==> config.mk <==
export PLATFORM = asap7
export DESIGN_NAME = dbus_req_arbiter
export DESIGN_NICKNAME = d
export VERILOG_FILES = /design/src/rtl/dbus_req_arbiter_pkg.sv /design/src/rtl/bus_controller_conflict_table.sv /design/src/rtl/dbus_req_arbiter.sv
export SDC_FILE = /design/constraint.sdc
export NUM_CORES = 1
export LEC_CHECK = 0
export ABC_AREA = 0
export BUFFER_PORTS_ARGS = -buffer_cell BUFx3_ASAP7_75t_R
export CELL_PAD_IN_SITES_DETAIL_PLACEMENT = 1
export CELL_PAD_IN_SITES_GLOBAL_PLACEMENT = 1
export CORE_UTILIZATION = 45
export CORNER = TC
export CTS_CLUSTER_DIAMETER = 10
export CTS_CLUSTER_SIZE = 24
export DETAILED_ROUTE_END_ITERATION = 6
export PLACE_DENSITY = 0.79
export SLEW_MARGIN = 20
export SYNTH_ARGS = -nofsm -noshare
export SYNTH_HDL_FRONTEND = slang
export SYNTH_SLANG_ARGS = --single-unit
==> constraint.sdc <==
# times in ps, capacitances in fF
create_clock -name CLK -period 890 [get_ports CLK]
set_input_delay 89 -clock CLK [delete_from_list [all_inputs] [get_ports CLK]]
set_output_delay 89 -clock CLK [all_outputs]
set_load 3 [all_outputs]
==> src/rtl/dbus_req_arbiter_pkg.sv <==
// Shared types for the dcache bus request front end: queued request format, conflict table
// entry layout and the block-address split used to index the two table ways.
package dbus_req_arbiter_pkg;

    localparam int unsigned BLOCK_ADDR_SPACE_WIDTH                 = 12;
    localparam int unsigned NUM_CORES                              = 2;
    localparam int unsigned BUS_CONTROLLER_DBUS_REQ_Q_DEPTH        = 8;
    localparam int unsigned BUS_CONTROLLER_CONFLICT_TABLE_NUM_SETS = 8;

    localparam int unsigned CT_INDEX_WIDTH = $clog2(BUS_CONTROLLER_CONFLICT_TABLE_NUM_SETS);
    localparam int unsigned CT_TAG_WIDTH   = BLOCK_ADDR_SPACE_WIDTH - 2 * CT_INDEX_WIDTH;

    typedef logic [BLOCK_ADDR_SPACE_WIDTH-1:0] block_addr_t;
    typedef logic [CT_INDEX_WIDTH-1:0]         ct_index_t;

    typedef struct packed {
        logic [CT_TAG_WIDTH-1:0]   tag;
        logic [CT_INDEX_WIDTH-1:0] upper_index;
        logic [CT_INDEX_WIDTH-1:0] lower_index;
    } conflict_table_block_addr_t;

    typedef struct packed {
        logic        core;
        logic        exclusive;
        block_addr_t block_addr;
    } dbus_req_t;

    typedef struct packed {
        logic        valid;
        block_addr_t block_addr;
    } conflict_table_entry_t;

    function automatic ct_index_t ct_set0(input block_addr_t addr);
        conflict_table_block_addr_t split;
        split = addr;
        return split.lower_index;
    endfunction

    // Way 1 is skewed so blocks that collide in way 0 usually spread out here.
    function automatic ct_index_t ct_set1(input block_addr_t addr);
        conflict_table_block_addr_t split;
        split = addr;
        return split.lower_index ^ split.upper_index;
    endfunction

endpackage

==> src/rtl/bus_controller_conflict_table.sv <==
// Two-way skewed table of in-flight bus transactions: lookup/free-way select for the queue
// head, allocation on issue and invalidation on completion.
module bus_controller_conflict_table
    import dbus_req_arbiter_pkg::*;
#(
    parameter int unsigned CT_SETS = BUS_CONTROLLER_CONFLICT_TABLE_NUM_SETS
) (
    input  logic        CLK,
    input  logic        nRST,
    input  block_addr_t lookup_addr_i,
    output logic        hit_o,
    output logic        free_valid_o,
    output logic        free_way_o,
    input  logic        alloc_i,
    input  logic        alloc_way_i,
    input  block_addr_t alloc_addr_i,
    input  logic        done_valid_i,
    input  block_addr_t done_addr_i
);

    conflict_table_entry_t way0_q [CT_SETS];
    conflict_table_entry_t way1_q [CT_SETS];
    conflict_table_entry_t way0_d [CT_SETS];
    conflict_table_entry_t way1_d [CT_SETS];

    ct_index_t look_set0, look_set1;
    ct_index_t alloc_set0, alloc_set1;
    ct_index_t done_set0, done_set1;
    logic      look_hit0, look_hit1;
    logic      done_hit0, done_hit1, done_hit;

    always_comb begin
        look_set0  = ct_set0(lookup_addr_i);
        look_set1  = ct_set1(lookup_addr_i);
        alloc_set0 = ct_set0(alloc_addr_i);
        alloc_set1 = ct_set1(alloc_addr_i);
        done_set0  = ct_set0(done_addr_i);
        done_set1  = ct_set1(done_addr_i);

        look_hit0 = way0_q[look_set0].valid && (way0_q[look_set0].block_addr == lookup_addr_i);
        look_hit1 = way1_q[look_set1].valid && (way1_q[look_set1].block_addr == lookup_addr_i);
        hit_o     = look_hit0 || look_hit1;

        free_valid_o = !way0_q[look_set0].valid || !way1_q[look_set1].valid;
        free_way_o   = way0_q[look_set0].valid;

        done_hit0 = way0_q[done_set0].valid && (way0_q[done_set0].block_addr == done_addr_i);
        done_hit1 = way1_q[done_set1].valid && (way1_q[done_set1].block_addr == done_addr_i);
        done_hit  = done_hit0 || done_hit1;
    end

    // Allocation only ever targets an invalid way and a done only a valid one, so both may
    // apply in the same cycle without ordering concerns.
    always_comb begin
        way0_d = way0_q;
        way1_d = way1_q;
        if (done_valid_i) begin
            if (done_hit0) begin
                way0_d[done_set0].valid = 1'b0;
            end else if (done_hit1) begin
                way1_d[done_set1].valid = 1'b0;
            end
        end
        if (alloc_i) begin
            if (!alloc_way_i) begin
                way0_d[alloc_set0] = '{valid: 1'b1, block_addr: alloc_addr_i};
            end else begin
                way1_d[alloc_set1] = '{valid: 1'b1, block_addr: alloc_addr_i};
            end
        end
    end

    always_ff @(posedge CLK or negedge nRST) begin
        if (!nRST) begin
            for (int s = 0; s < int'(CT_SETS); s++) begin
                way0_q[s] <= '0;
                way1_q[s] <= '0;
            end
        end else begin
            way0_q <= way0_d;
            way1_q <= way1_d;
        end
    end

    done_known_a: assert property (@(posedge CLK) disable iff (!nRST) done_valid_i |-> done_hit);

endmodule

==> src/rtl/dbus_req_arbiter.sv <==
// Round-robin arbiter of two dcache bus request streams into an in-order queue whose head
// issues only when no in-flight transaction targets the same block.
module dbus_req_arbiter #(
    parameter int unsigned NUM_CORES = dbus_req_arbiter_pkg::NUM_CORES,
    parameter int unsigned Q_DEPTH   = dbus_req_arbiter_pkg::BUS_CONTROLLER_DBUS_REQ_Q_DEPTH,
    parameter int unsigned CT_SETS   =
        dbus_req_arbiter_pkg::BUS_CONTROLLER_CONFLICT_TABLE_NUM_SETS
) (
    input  logic                                   CLK,
    input  logic                                   nRST,
    input  logic [NUM_CORES-1:0]                   core_req_valid_i,
    input  logic [NUM_CORES-1:0][dbus_req_arbiter_pkg::BLOCK_ADDR_SPACE_WIDTH-1:0]
                                                   core_req_block_addr_i,
    input  logic [NUM_CORES-1:0]                   core_req_exclusive_i,
    output logic [NUM_CORES-1:0]                   core_req_ready_o,
    output logic                                   bus_req_valid_o,
    output logic                                   bus_req_core_o,
    output dbus_req_arbiter_pkg::block_addr_t      bus_req_block_addr_o,
    output logic                                   bus_req_exclusive_o,
    input  logic                                   bus_req_ready_i,
    input  logic                                   bus_done_valid_i,
    input  dbus_req_arbiter_pkg::block_addr_t      bus_done_block_addr_i,
    output logic                                   conflict_stall_o
);
    import dbus_req_arbiter_pkg::*;

    localparam int unsigned PtrW = $clog2(Q_DEPTH);
    localparam int unsigned CntW = $clog2(Q_DEPTH + 1);

    dbus_req_t       queue_q [Q_DEPTH];
    logic [PtrW-1:0] head_q, head_d;
    logic [PtrW-1:0] tail_q, tail_d;
    logic [CntW-1:0] count_q, count_d;
    logic            rr_q, rr_d;

    logic      full, empty, accept, grant_core, fire;
    dbus_req_t enq_req, head_req;
    logic      ct_hit, ct_free_valid, ct_free_way;

    // Arbitration: full blocks acceptance even when a dequeue happens this cycle.
    always_comb begin
        full   = (count_q == CntW'(Q_DEPTH));
        empty  = (count_q == '0);
        accept = !full && (|core_req_valid_i);

        if (&core_req_valid_i) begin
            grant_core = rr_q;
        end else begin
            grant_core = core_req_valid_i[1];
        end

        core_req_ready_o = '0;
        if (accept) begin
            core_req_ready_o[grant_core] = 1'b1;
        end
        rr_d = accept ? ~grant_core : rr_q;

        enq_req = '{core:       grant_core,
                    exclusive:  core_req_exclusive_i[grant_core],
                    block_addr: core_req_block_addr_i[grant_core]};
    end

    always_comb begin
        head_req             = queue_q[head_q];
        bus_req_valid_o      = !empty && !ct_hit && ct_free_valid;
        conflict_stall_o     = !empty && (ct_hit || !ct_free_valid);
        bus_req_core_o       = head_req.core;
        bus_req_exclusive_o  = head_req.exclusive;
        bus_req_block_addr_o = head_req.block_addr;
        fire                 = bus_req_valid_o && bus_req_ready_i;
    end

    always_comb begin
        tail_d  = accept ? tail_q + PtrW'(1) : tail_q;
        head_d  = fire ? head_q + PtrW'(1) : head_q;
        count_d = count_q + CntW'(accept) - CntW'(fire);
    end

    always_ff @(posedge CLK or negedge nRST) begin
        if (!nRST) begin
            head_q  <= '0;
            tail_q  <= '0;
            count_q <= '0;
            rr_q    <= 1'b0;
            for (int i = 0; i < int'(Q_DEPTH); i++) begin
                queue_q[i] <= '0;
            end
        end else begin
            head_q  <= head_d;
            tail_q  <= tail_d;
            count_q <= count_d;
            rr_q    <= rr_d;
            if (accept) begin
                queue_q[tail_q] <= enq_req;
            end
        end
    end

    bus_controller_conflict_table #(
        .CT_SETS (CT_SETS)
    ) u_conflict_table (
        .CLK           (CLK),
        .nRST          (nRST),
        .lookup_addr_i (head_req.block_addr),
        .hit_o         (ct_hit),
        .free_valid_o  (ct_free_valid),
        .free_way_o    (ct_free_way),
        .alloc_i       (fire),
        .alloc_way_i   (ct_free_way),
        .alloc_addr_i  (head_req.block_addr),
        .done_valid_i  (bus_done_valid_i),
        .done_addr_i   (bus_done_block_addr_i)
    );

endmodule

After elaboration in Yosys (flattened, before gate mapping)
Index checks and enable logic that the tools add are counted.
Widths: inputs -> output; s select.
Word-level totals
  flip-flop bits (word level): 331
  logic and storage cells: 165
Cells by class
  muxes and demuxes: 47
  magnitude comparators: 13
  equality and inequality tests: 5
  reduce and logical (&&, ||, !) cells: 27
  add/sub/neg operators: 4
  bitwise gates (word level): 9
Operators by type and width (count)
  $mux 104: 9
  $bwmux 104: 4
  $bmux 13 s3: 4
  $demux 13 s3: 4
  $mux 13: 12
  $bwmux 112: 1
  $eq 12x12->1: 4
  $bmux 14 s3: 1
  $demux 14 s3: 1
  $mux 14: 3
  $ge 4x4->1 const B: 6
  $mux 12: 2
  $not 3->4: 6
  $lt 4x1->1 const B: 5
  $logic_and 1x1->1: 15
  $add 3x1->3 const B: 2
  $logic_not 1->1: 6
  $xor 3x3->3: 2
  $add 4x1->4: 1
  $eq 4x4->1 const B: 1
  $logic_not 4->1: 1
  $mux 1: 4
  $sub 4x1->4: 1
  $logic_or 1x1->1: 3
  7 further kinds: 7

Logic depth before layout (Yosys ltp)
Gate-level depths: netlist of the first run.
  depth in word-level cells: 17
  gate-level depth with buffers: 21

Hierarchy
Synthesis of the first run repeated with hierarchy kept, for this count alone.
Second synthesis, totals
  cell total of the unflattened synthesis: 2087
  area, all modules: 280.286 µm²
By module, submodules not included
  bus_controller_conflict_table: cells each 1353, instances 1, area an instance 178.226 µm²
  dbus_req_arbiter: cells each 734, instances 1, area an instance 102.060 µm²

Least setup slack after synthesis of the first run
No wires, ideal clock.
  path kind: register -> register
  start point: register head_q[0]
  end point: register count_q[2]
  library setup time: 8.6 ps
  setup slack: 252.6 ps
  buffers on the path: 3
  required time: 881.4 ps
  clock period less this slack: 637.4 ps
  arrival: 628.8 ps
  cell stages (with the launch flop): 21
  cell sequence: DFFASRHQNx1 -> BUFx6f -> BUFx6f -> AND2x2 -> AO21x1 -> OAI22x1 -> NOR2x2 -> INVx2 -> XNOR2x2 -> BUFx3 -> OR3x1 -> OA211x2 -> OA211x2 -> XOR2x2 -> AND4x1 -> AND3x1 -> OAI21x1 -> XOR2x2 -> OR2x2 -> FAx1 -> XNOR2x2
Between the ends
  longest elaborated chain between the ends: 17
RTL lines
  start: declaration: RTL line dbus_req_arbiter.sv:31  | logic [PtrW-1:0] head_q, head_d;
  start signal: assignment: RTL line dbus_req_arbiter.sv:81  | head_q <= '0;
  start signal: assignment: RTL line dbus_req_arbiter.sv:89  | head_q <= head_d;
  $not 3->4 (not written as such) *: RTL line dbus_req_arbiter.sv:64  | head_req = queue_q[head_q];
  $bmux 14 s3 *: RTL line dbus_req_arbiter.sv:64
  $mux 14 (not written as such) * (2 in a row): RTL line dbus_req_arbiter.sv:64
  $xor 3x3->3: RTL line dbus_req_arbiter_pkg.sv:43  | return split.lower_index ^ split.upper_index;
  $not 3->4 (not written as such): RTL line bus_controller_conflict_table.sv:41, bus_controller_conflict_table.sv:44
  $bmux 13 s3: RTL line bus_controller_conflict_table.sv:41, bus_controller_conflict_table.sv:44
  $mux 13 (not written as such) (2 in a row): RTL line bus_controller_conflict_table.sv:41, bus_controller_conflict_table.sv:44
  $eq 12x12->1: RTL line bus_controller_conflict_table.sv:41  | look_hit1 = way1_q[look_set1].valid && (way1_q[look_set1].block_addr == lookup_addr_i);
  $logic_and 1x1->1: RTL line bus_controller_conflict_table.sv:41
  $logic_or 1x1->1: RTL line bus_controller_conflict_table.sv:42  | hit_o = look_hit0 || look_hit1;
  $logic_not 1->1: RTL line dbus_req_arbiter.sv:65  | bus_req_valid_o = !empty && !ct_hit && ct_free_valid;
  $logic_and 1x1->1: RTL line dbus_req_arbiter.sv:65
  $logic_and 1x1->1 *: RTL line dbus_req_arbiter.sv:65
  $logic_and 1x1->1 *: RTL line dbus_req_arbiter.sv:70  | fire = bus_req_valid_o && bus_req_ready_i;
  $sub 4x1->4 *: RTL line dbus_req_arbiter.sv:76  | count_d = count_q + CntW'(accept) - CntW'(fire);
  via count_d[2]: RTL line dbus_req_arbiter.sv:33  | logic [CntW-1:0] count_q, count_d;
  end signal: assignment: RTL line dbus_req_arbiter.sv:91  | count_q <= count_d;
  end: declaration: RTL line dbus_req_arbiter.sv:33
Mark *: on every way through the listed nets, which the timed path passes. The rest lies on a longest branch. The select of a mux whose other input is x is not followed.
A chain may end at the register's enable or synchronous reset.

Worst setup path after layout of the first run
  start point: register head_q[1]
  end point: output port conflict_stall_o
Between the ends
  longest elaborated chain between the ends: 14
RTL lines
  $not 3->4 (not written as such) *: RTL line dbus_req_arbiter.sv:64
  $bmux 14 s3 *: RTL line dbus_req_arbiter.sv:64
  $mux 14 (not written as such) * (2 in a row): RTL line dbus_req_arbiter.sv:64
  $xor 3x3->3: RTL line dbus_req_arbiter_pkg.sv:43
  $not 3->4 (not written as such): RTL line bus_controller_conflict_table.sv:41, bus_controller_conflict_table.sv:44
  $bmux 13 s3: RTL line bus_controller_conflict_table.sv:41, bus_controller_conflict_table.sv:44
  $mux 13 (not written as such) (2 in a row): RTL line bus_controller_conflict_table.sv:41, bus_controller_conflict_table.sv:44
  $eq 12x12->1 or $logic_not 1->1 (tied branches): RTL line bus_controller_conflict_table.sv:41, bus_controller_conflict_table.sv:44
  $logic_and 1x1->1 or $logic_or 1x1->1 (tied branches): RTL line bus_controller_conflict_table.sv:41, bus_controller_conflict_table.sv:44
  $logic_or 1x1->1 or $logic_not 1->1 (tied branches): RTL line bus_controller_conflict_table.sv:42, dbus_req_arbiter.sv:66
  $logic_or 1x1->1 *: RTL line dbus_req_arbiter.sv:66  | conflict_stall_o = !empty && (ct_hit || !ct_free_valid);
  $logic_and 1x1->1 *: RTL line dbus_req_arbiter.sv:66
  end: declaration: RTL line dbus_req_arbiter.sv:23  | output logic conflict_stall_o
Every way passes the cells marked *; elsewhere a longest branch is shown, timed or not. The select of a mux whose other input is x is not followed.

==> impl_metrics.py, run 1 <==
metrics = {
    "status": {
        "status": "finished, final reports clean",
    },
    "yosys": {
        "synthArstFlopShare_pct": 100,
        "yosysWarnings": 1,
        "synth_cells": 1954,
        "ys.flop_type": "DFFASRHQNx1",
        "ys_ff_latch": 303,
        "post_synth_num_cell_types": 49,
        "synth_area_um2": 276,
        "synth_area_per_cell_um2": 0.141,
        "yosysSeqAreaShare_pct": 41.7,
    },
    "floorplanning": {
        "die_area_um2": 716,
        "core-area_um2": 606,
        "row_count": 91,
        "die_h_um": 26.8,
        "die_x_um": 26.8,
        "initial_core_util_pct": 45.5,
        "ios": 62,
    },
    "route": {
        "drt_iter0_drc": 462,
        "dr.pass1.iters": 6,
        "drc": 0,
        "via_count": 20658,
        "wl_um": 7490,
        "via_per_inst": 8.52,
        "wl_per_cell_um": 3.09,
        "ant_nets": 0,
    },
    "sta": {
        "skew_ps": 11.7,
        "relSlewSlack_pct": 17.3,
        "hold_violations": 0,
        "finalMaxSlewViolations": 0,
        "tightest_slew_ps": 265,
        "finalCritPeriodShare_pct": 97.9,
        "period_minus_slack_ps": 871,
        "fin_tns_setup_ps": 0,
        "max_freq_mhz": 1150,
        "rsz0062_at_grt": "no",
        "setup_viol": 0,
    },
    "critical_path": {
        "max_stage_delay_ps": 100,
        "cp-start-kind": "register",
        "crit_fanout": 27,
        "worstPathArrival_ps": 782,
        "worst-path-buf-inv": 2,
        "rr_startpoint": "head_q[1]",
        "end_kind": "primary output",
        "critPathTopFamily": "simple AND/OR/NAND/NOR gates",
        "criticalPathCategory": "reg2out",
        "r2r_slack_ps": 30,
        "slowest_stage": "XNOR2x1",
        "worst_ep_required_time_ps": 801,
        "crit_chain": "INVx3, NAND2x1, OA22x2, AND2x4, XNOR2x1, NAND2x1, OA22x2, OA211x2, XNOR2x2, AND4x1, AND3x1, OA21x2, AND2x2, BUFx3",
        "r2r_end": "u_conflict_table.way0_q[55]",
        "ff2ff_path_depth": 16,
    },
    "clock_tree": {
        "htree_levels": 1,
        "path_clk_slew_ps": 18,
        "insertion_delay_ps": 94,
        "cts-buffers-inserted": 20,
        "cts_tree": "built",
        "cts-root-buf": "BUFx8",
        "clock_path_buffers": 3,
        "clock_sinks": 303,
        "ctsHoldBuffers": 0,
    },
    "place": {
        "hpwl_um": 4960,
        "io_buffers": 61,
        "place_congestion": 0.601,
    },
    "grt": {
        "grt_pass1_wl_um": 11000,
        "use_m3_pct": 25.4,
        "grt.busiest_layer": "M2",
        "grt.total_usage_pct": 12.4,
        "use_m2_pct": 30.5,
        "grtUsagem4_pct": 2.80,
        "grt_max_degree": 134,
        "grt_pass1_vias": 18450,
        "overflow": 0,
    },
    "worst_hold_path": {
        "hold_class": "in2async",
    },
    "layout": {
        "synthToLayoutAreaGrowth_pct": 9.17,
        "final_layout_size_suffix_gt1_share_pct": 30.4,
        "nNetsFinal": 2278,
        "diodes": 0,
        "most-common-layout-cells": "303 x DFFASRHQNx1, 303 x TIEHIx1, 263 x NAND2x1",
        "fill_cells": 3933,
    },
    "flow_run": {
        "maxCapViolations": 0,
    },
}
[cell usage after synthesis, types with 2 or more instances]
cell,count,area (um^2)
AND2x2,118,10.3
AND2x4,3,0.437
AND3x1,33,2.89
AND3x2,2,0.204
AND4x1,25,2.55
AND5x1,5,0.583
AO21x1,160,14.0
AO221x1,5,0.729
AO22x1,4,0.525
AO33x2,6,0.875
AOI21x1,28,3.27
AOI22x1,5,0.729
BUFx2,115,8.38
BUFx3,30,2.62
BUFx4f,2,0.233
BUFx6f,5,0.729
DFFASRHQNx1,303,115
INVx1,100,4.37
INVx2,5,0.292
NAND2x1,264,23.1
NAND2x2,4,0.583
NOR2x1,69,6.04
NOR2x2,9,1.31
OA211x2,84,9.80
OA21x2,167,17.0
OA222x2,2,0.350
OA22x2,10,1.46
OA33x2,13,1.90
OAI21x1,44,5.13
OAI22x1,82,12.0
OR2x2,48,4.20
OR3x1,72,6.30
OR4x1,54,5.51
XNOR2x2,45,7.22
XOR2x2,19,3.05
[final cells by class]
class                           count  area [um^2]  area share (%)
Tie cell                          303         13.3            4.40
Inverter                          106         4.75            1.58
Sequential cell                   303          115            38.2
Tap cell                          182         5.31            1.76
Multi-Input combinational cell   1392          144            47.9
Timing Repair Buffer              107         10.1            3.35
Clock buffer                       22         6.37            2.12
Clock inverter                     11         2.25           0.746
[sequential cells by signal, summed over array words and instances (netlist names)]
| register | cells |
|---|---|
| count_q | 4 |
| head_q | 3 |
| queue_q | 112 |
| rr_q | 1 |
| tail_q | 3 |
| u_conflict_table.way0_q | 87 |
| u_conflict_table.way1_q | 93 |
[stage by stage]
step | hold slack (ps) | util (%) | setup slack, ps | instances | cell area [um^2]
6_report | 6.08 | 49.6 | 18.5 | 2426 | 301
5_1_grt | 5.80 | 49.6 | 0.248 | 2426 | 301
4_1_cts | 15.6 | 49.5 | 5.12 | 2419 | 300
3_5_place_dp | 58.4 | 48.0 | 34.2 | 2382 | 291
3_3_place_gp | 57.7 | 47.9 | 48.0 | 2380 | 291
2_1_floorplan | 55.4 | - | 253 | 2256 | 289
[metal layers]
metal | routed length (um) | part of all wire (%) | up-vias
M1 | - | - | 7026
M2 | 2720 | 36 | 11967
M3 | 3710 | 49 | 1541
M4 | 925 | 12 | 124
M5 | 144 | 1.9 | 0
M6 | 0 | 0 | 0
M7 | 0 | 0 | -
[logic make-up (layout without fill, tap and decap cells)]
kind of cell	count (synthesis)	after routing	synth area share, %
compound gates	615	615	24.9
xor+xnor	65	67	3.79
fa+ha+maj	1	1	0.0740
buf+inv	260	246	6.20
flops	303	303	41.7
other cells	1	303	0.0159
simple gates	709	709	23.4
[timing repair]
action | 4_1_cts | 5_1_grt
setup endpoints to repair | 2 | 2
pin swaps | 1 | 2
setup buffers | 3 | 5
resized for setup | 1 | 2
cloned | 1 | 1
[worst max-delay path by stage]
stage,cells after the start,to,from
2_1_floorplan,20,count_q[2],head_q[0]
3_3_place_gp,15,u_conflict_table.way0_q[81],head_q[1]
3_5_place_dp,15,u_conflict_table.way0_q[55],head_q[0]
4_1_cts,15,conflict_stall_o,head_q[1]
5_1_grt,15,conflict_stall_o,head_q[1]
6_report,14,conflict_stall_o,head_q[1]
Power of run 1 is not shown: default switching activity piles up to over one toggle a cycle in this logic, so the estimate is an artifact.
==> inputs of run 2 (changes only) <==
--- a/config.mk
+++ b/config.mk
@@ -14,7 +14,7 @@
 export CTS_CLUSTER_DIAMETER = 10
 export CTS_CLUSTER_SIZE = 24
 export DETAILED_ROUTE_END_ITERATION = 6
-export PLACE_DENSITY = 0.79
+export PLACE_DENSITY = 0.82
 export SLEW_MARGIN = 20
 export SYNTH_ARGS = -nofsm -noshare
 export SYNTH_HDL_FRONTEND = slang
==> constraint.sdc (replaced) <==
# times in ps, capacitances in fF
create_clock -name CLK -period 703 [get_ports CLK]
set_input_delay 70.3 -clock CLK [delete_from_list [all_inputs] [get_ports CLK]]
set_output_delay 70.3 -clock CLK [all_outputs]
set_load 3 [all_outputs]
==> impl_metrics.py, run 2 (synthesis results as in run 1) <==
metrics = {
    "route": {
        "routed-wl-m4_um": 1030,
        "wl_per_cell_um": 3.02,
        "via_count": 21125,
        "drt_iter0_drc": 603,
        "ant_nets": 0,
        "wl_m2_um": 2680,
        "wl_um": 7600,
        "via_per_inst": 8.40,
        "m3_length_um": 3740,
        "dr.pass1.iters": 7,
        "highest_layer": "M6",
        "drc": 0,
    },
    "sta": {
        "tightest_slew_ps": 212,
        "hold_violations": 0,
        "max_freq_mhz": 1400,
        "relSlewSlack_pct": 33.8,
        "finalCritPeriodShare_pct": 102,
        "finalMaxSlewViolations": 0,
        "setup_viol": 2,
        "final.setup.worst_slack_ps": -13.5,
        "skew_ps": 10.6,
        "fin_tns_setup_ps": -25.5,
        "rsz0062_at_grt": "yes",
        "period_minus_slack_ps": 717,
    },
    "floorplanning": {
        "ios": 62,
        "core-area_um2": 606,
        "die_area_um2": 716,
        "die_h_um": 26.8,
        "die_x_um": 26.8,
        "initial_core_util_pct": 45.5,
        "row_count": 91,
    },
    "critical_path": {
        "worst-path-buf-inv": 4,
        "critPathTopFamily": "simple AND/OR/NAND/NOR gates",
        "ff2ff_path_depth": 17,
        "criticalPathCategory": "reg2out",
        "crit_chain": "BUFx3, INVx4, AO21x1, OA22x2, OA211x2, XNOR2x2, BUFx3, OR4x1, AND4x1, AND4x1, OA22x2, AND4x1, AND3x2, OA21x2, AND2x4, BUFx6f",
        "cp.depth": 16,
        "end_kind": "primary output",
        "crit_fanout": 20,
        "crit_top_cell": "AND4x1",
        "worstPathArrival_ps": 646,
        "worst_ep_required_time_ps": 633,
        "max_stage_delay_ps": 67,
        "slowest_stage": "DFFASRHQNx1",
        "cp-start-kind": "register",
    },
    "clock_tree": {
        "htree_levels": 1,
        "cts-root-buf": "BUFx8",
        "clock_path_buffers": 3,
        "cts_tree": "built",
        "path_clk_slew_ps": 18,
        "insertion_delay_ps": 93,
        "cts-buffers-inserted": 19,
        "clock_sinks": 303,
    },
    "place": {
        "dpl_worst_slack_ps": -0.0882,
        "place_congestion": 0.630,
        "io_buffers": 61,
        "hpwl_um": 5180,
    },
    "layout": {
        "synthToLayoutAreaGrowth_pct": 12.7,
        "diodes": 0,
        "most-common-layout-cells": "303 x DFFASRHQNx1, 303 x TIEHIx1, 259 x NAND2x1",
        "top_regs": "queue_q x112, u_conflict_table.way1_q x93, u_conflict_table.way0_q x87",
        "nNetsFinal": 2369,
        "largest_register_ffs": 112,
        "regMostFlops": "queue_q",
        "final_layout_size_suffix_gt1_share_pct": 33.4,
    },
    "grt": {
        "grt_pass1_wl_um": 11200,
        "grt_pass1_vias": 18741,
        "overflow": 0,
        "grt.total_usage_pct": 12.6,
        "grt_max_degree": 137,
    },
    "status": {
        "status": "finished, violations left",
        "violations": "negative setup slack",
    },
    "flow_run": {
        "maxCapViolations": 0,
    },
    "worst_hold_path": {
        "hold_class": "in2async",
    },
}
run 2: final cells by class:
class | count | area, um^2
inverters | 106 | 4.81
well taps | 182 | 5.31
clock inverters | 9 | 1.88
repair buffers | 199 | 19.9
fillers | 3938 | 296
multi-input cells | 1392 | 145
tie cells | 303 | 13.3
clock buffers | 22 | 6.01
flip-flops and latches | 303 | 115
run 2: metal layers:
metal  track usage, %  up-vias
M7                  0        -
M6                  0        0
M2               30.9    12057
M3               25.5     1712
M4               3.15      145
M1                  -     7207
M5               1.80        4
run 2: repair_timing:
item	in CTS	in global routing
resized for setup	32	7
pin swaps	22	12
setup buffers	40	13
hold endpoints to repair	13	10
endpoints found under the setup margin	6	27
hold buffers	1	1
gates cloned	5	1
run 2: tightest hold or removal path: stages:
cell and delay [ps]:
BUFx2 13, BUFx2 16, BUFx8 29
run 2: metrics by stage:
| step | utilization [%] | hold slack [ps] | cells | cell area (um^2) |
|---|---|---|---|---|
| detailed placement | 48.6 | 57.4 | 2422 | 295 |
| global placement | 48.6 | 57.9 | 2422 | 295 |
| finish | 51.2 | 9.85 | 2516 | 311 |
| floorplan | - | 49.1 | 2256 | 289 |
| global route | 51.2 | 7.00 | 2516 | 311 |
| CTS | 50.8 | 10.2 | 2499 | 308 |
run 2: final timing paths:
kind                                              from                           to  slack, ps
setup reg to reg                             head_q[2]  u_conflict_table.way0_q[50]        0.1
hold / removal                                    nRST                         rr_q         10
max in group asynchronous                         nRST  u_conflict_table.way1_q[57]        451
hold reg to reg            u_conflict_table.way0_q[48]  u_conflict_table.way0_q[48]         60
setup / recovery                             head_q[0]             conflict_stall_o        -14
min in group CLK             core_req_block_addr_i[11]                  queue_q[81]         39
Power of run 2 is left out for the same reason.
==> inputs of run 3 (changes only) <==
--- a/config.mk
+++ b/config.mk
@@ -14,7 +14,7 @@
 export CTS_CLUSTER_DIAMETER = 10
 export CTS_CLUSTER_SIZE = 24
 export DETAILED_ROUTE_END_ITERATION = 6
-export PLACE_DENSITY = 0.82
+export PLACE_DENSITY = 0.79
 export SLEW_MARGIN = 20
 export SYNTH_ARGS = -nofsm -noshare
 export SYNTH_HDL_FRONTEND = slang
==> constraint.sdc (replaced) <==
# times in ps, capacitances in fF
create_clock -name CLK -period 860 [get_ports CLK]
set_input_delay 0 -clock CLK [delete_from_list [all_inputs] [get_ports CLK]]
set_output_delay 0 -clock CLK [all_outputs]
set_load 3 [all_outputs]
==> impl_metrics.py, run 3 (synthesis results as in run 1) <==
metrics = {
    "status": {
        "status": "finished, final reports clean",
    },
    "sta": {
        "tightest_slew_ps": 222,
        "setup_viol": 0,
        "fin_tns_setup_ps": 0,
        "period_minus_slack_ps": 835,
        "max_freq_mhz": 1200,
        "skew_ps": 12.3,
        "relSlewSlack_pct": 30.7,
        "whs_ps": 4.30,
        "rsz0062_at_grt": "no",
        "finalMaxSlewViolations": 0,
        "hold_violations": 0,
        "finalCritPeriodShare_pct": 97.2,
    },
    "layout": {
        "final_layout_size_suffix_gt1_share_pct": 32.6,
        "fin_util_pct": 50.5,
        "diodes": 0,
        "most-common-layout-cells": "303 x DFFASRHQNx1, 303 x TIEHIx1, 264 x NAND2x1",
        "top_regs": "queue_q x112, u_conflict_table.way1_q x93, u_conflict_table.way0_q x87",
        "instances_no_fill": 2495,
        "fill_cells": 3975,
        "synthToLayoutAreaGrowth_pct": 11.1,
        "largest_register_ffs": 112,
        "regMostFlops": "queue_q",
        "nNetsFinal": 2347,
    },
    "critical_path": {
        "max_stage_delay_ps": 115,
        "end_kind": "register",
        "worst-path-buf-inv": 3,
        "criticalPathCategory": "reg2reg",
        "worstPathArrival_ps": 904,
        "critPathTopFamily": "simple AND/OR/NAND/NOR gates",
        "crit_chain": "BUFx6f, AND2x2, AO21x1, OA22x2, AND2x4, INVx2, BUFx3, NAND2x2, OA33x2, OA211x2, XNOR2x2, NAND3x1, OA31x2, AND3x2, AND3x1, NOR2x1, AOI21x1",
        "worst_ep_required_time_ps": 928,
        "cp-start-kind": "register",
        "crit_fanout": 64,
        "slowest_stage": "AND3x1",
    },
    "worst_hold_path": {
        "hold_class": "in2reg",
    },
    "floorplanning": {
        "row_count": 91,
        "die_x_um": 26.8,
        "core-area_um2": 606,
        "die_h_um": 26.8,
        "ios": 62,
        "initial_core_util_pct": 45.5,
        "die_area_um2": 716,
    },
    "place": {
        "io_buffers": 61,
        "hpwl_um": 5060,
        "place_congestion": 0.604,
        "dp_cells": 2381,
    },
    "flow_run": {
        "maxCapViolations": 0,
    },
    "route": {
        "ant_nets": 0,
        "drt_iter0_drc": 559,
        "via_per_inst": 8.27,
        "via_count": 20644,
        "wl_um": 7530,
        "drc": 0,
        "dr.pass1.iters": 5,
        "wl_per_cell_um": 3.02,
    },
    "clock_tree": {
        "clock_path_buffers": 3,
        "cts_tree": "built",
        "insertion_delay_ps": 95,
        "clock_sinks": 303,
        "cts-buffers-inserted": 20,
        "htree_levels": 1,
        "cts-root-buf": "BUFx8",
        "path_clk_slew_ps": 18,
    },
    "grt": {
        "overflow": 0,
        "grt_pass1_vias": 18756,
        "grt.total_usage_pct": 12.6,
        "grt_pass1_wl_um": 11300,
        "grt_max_degree": 130,
    },
}
## run 3: worst paths after layout
path                                             start                     endpoint  slack (ps)  cells after the start
max in group asynchronous                         nRST  u_conflict_table.way0_q[51]         722                      8
max                                          head_q[0]  u_conflict_table.way1_q[94]          25                     17
min in group asynchronous                         nRST                 queue_q[101]          10                      7
max reg2reg                                  head_q[0]  u_conflict_table.way1_q[94]          25                     17
min                                   bus_done_valid_i  u_conflict_table.way0_q[12]           4                      6
min reg2reg                u_conflict_table.way0_q[45]  u_conflict_table.way0_q[45]          59                      1
## run 3: through the flow
step	instance area (um^2)	setup WS, ps
floorplan	289	223
global placement	291	29.4
detailed placement	291	21.4
CTS	305	7.17
global route	306	6.71
finish	306	24.5
## run 3: routing by layer
metal / wire length (um) / GRT usage, % / vias up / share of wire [%]
M7: 0 / 0 / - / 0
M6: 0 / 0 / 0 / 0
M4: 874 / 3.12 / 68 / 12
M5: 81 / 1.06 / 0 / 1.1
M3: 3760 / 26.1 / 1431 / 50
M1: - / - / 7165 / -
M2: 2820 / 31.1 / 11980 / 37
## run 3: worst min-delay path: stages
cell and delay (ps):
BUFx2 13, BUFx3 16, BUFx2 17, AND3x1 31, AO21x1 23, OAI21x1 8
## run 3: final cells by class
| type | count | area, um^2 | share of cell area [%] |
|---|---|---|---|
| clock inverter | 9 | 1.53 | 0.500 |
| tap | 182 | 5.31 | 1.73 |
| inverter | 106 | 4.74 | 1.55 |
| tie | 303 | 13.3 | 4.32 |
| sequential | 303 | 115 | 37.5 |
| clock buffer | 24 | 6.88 | 2.25 |
| timing repair buffer | 178 | 16.1 | 5.25 |
| multi-input combinational | 1390 | 144 | 46.9 |
## run 3: timing repair
| item | 4_1_cts | 5_1_grt |
|---|---|---|
| setup endpoints to repair | 0 | 55 |
| hold buffers | 77 | 0 |
| hold endpoints to repair | 225 | 0 |
| setup buffers | 0 | 0 |
Power of run 3 is left out for the same reason.
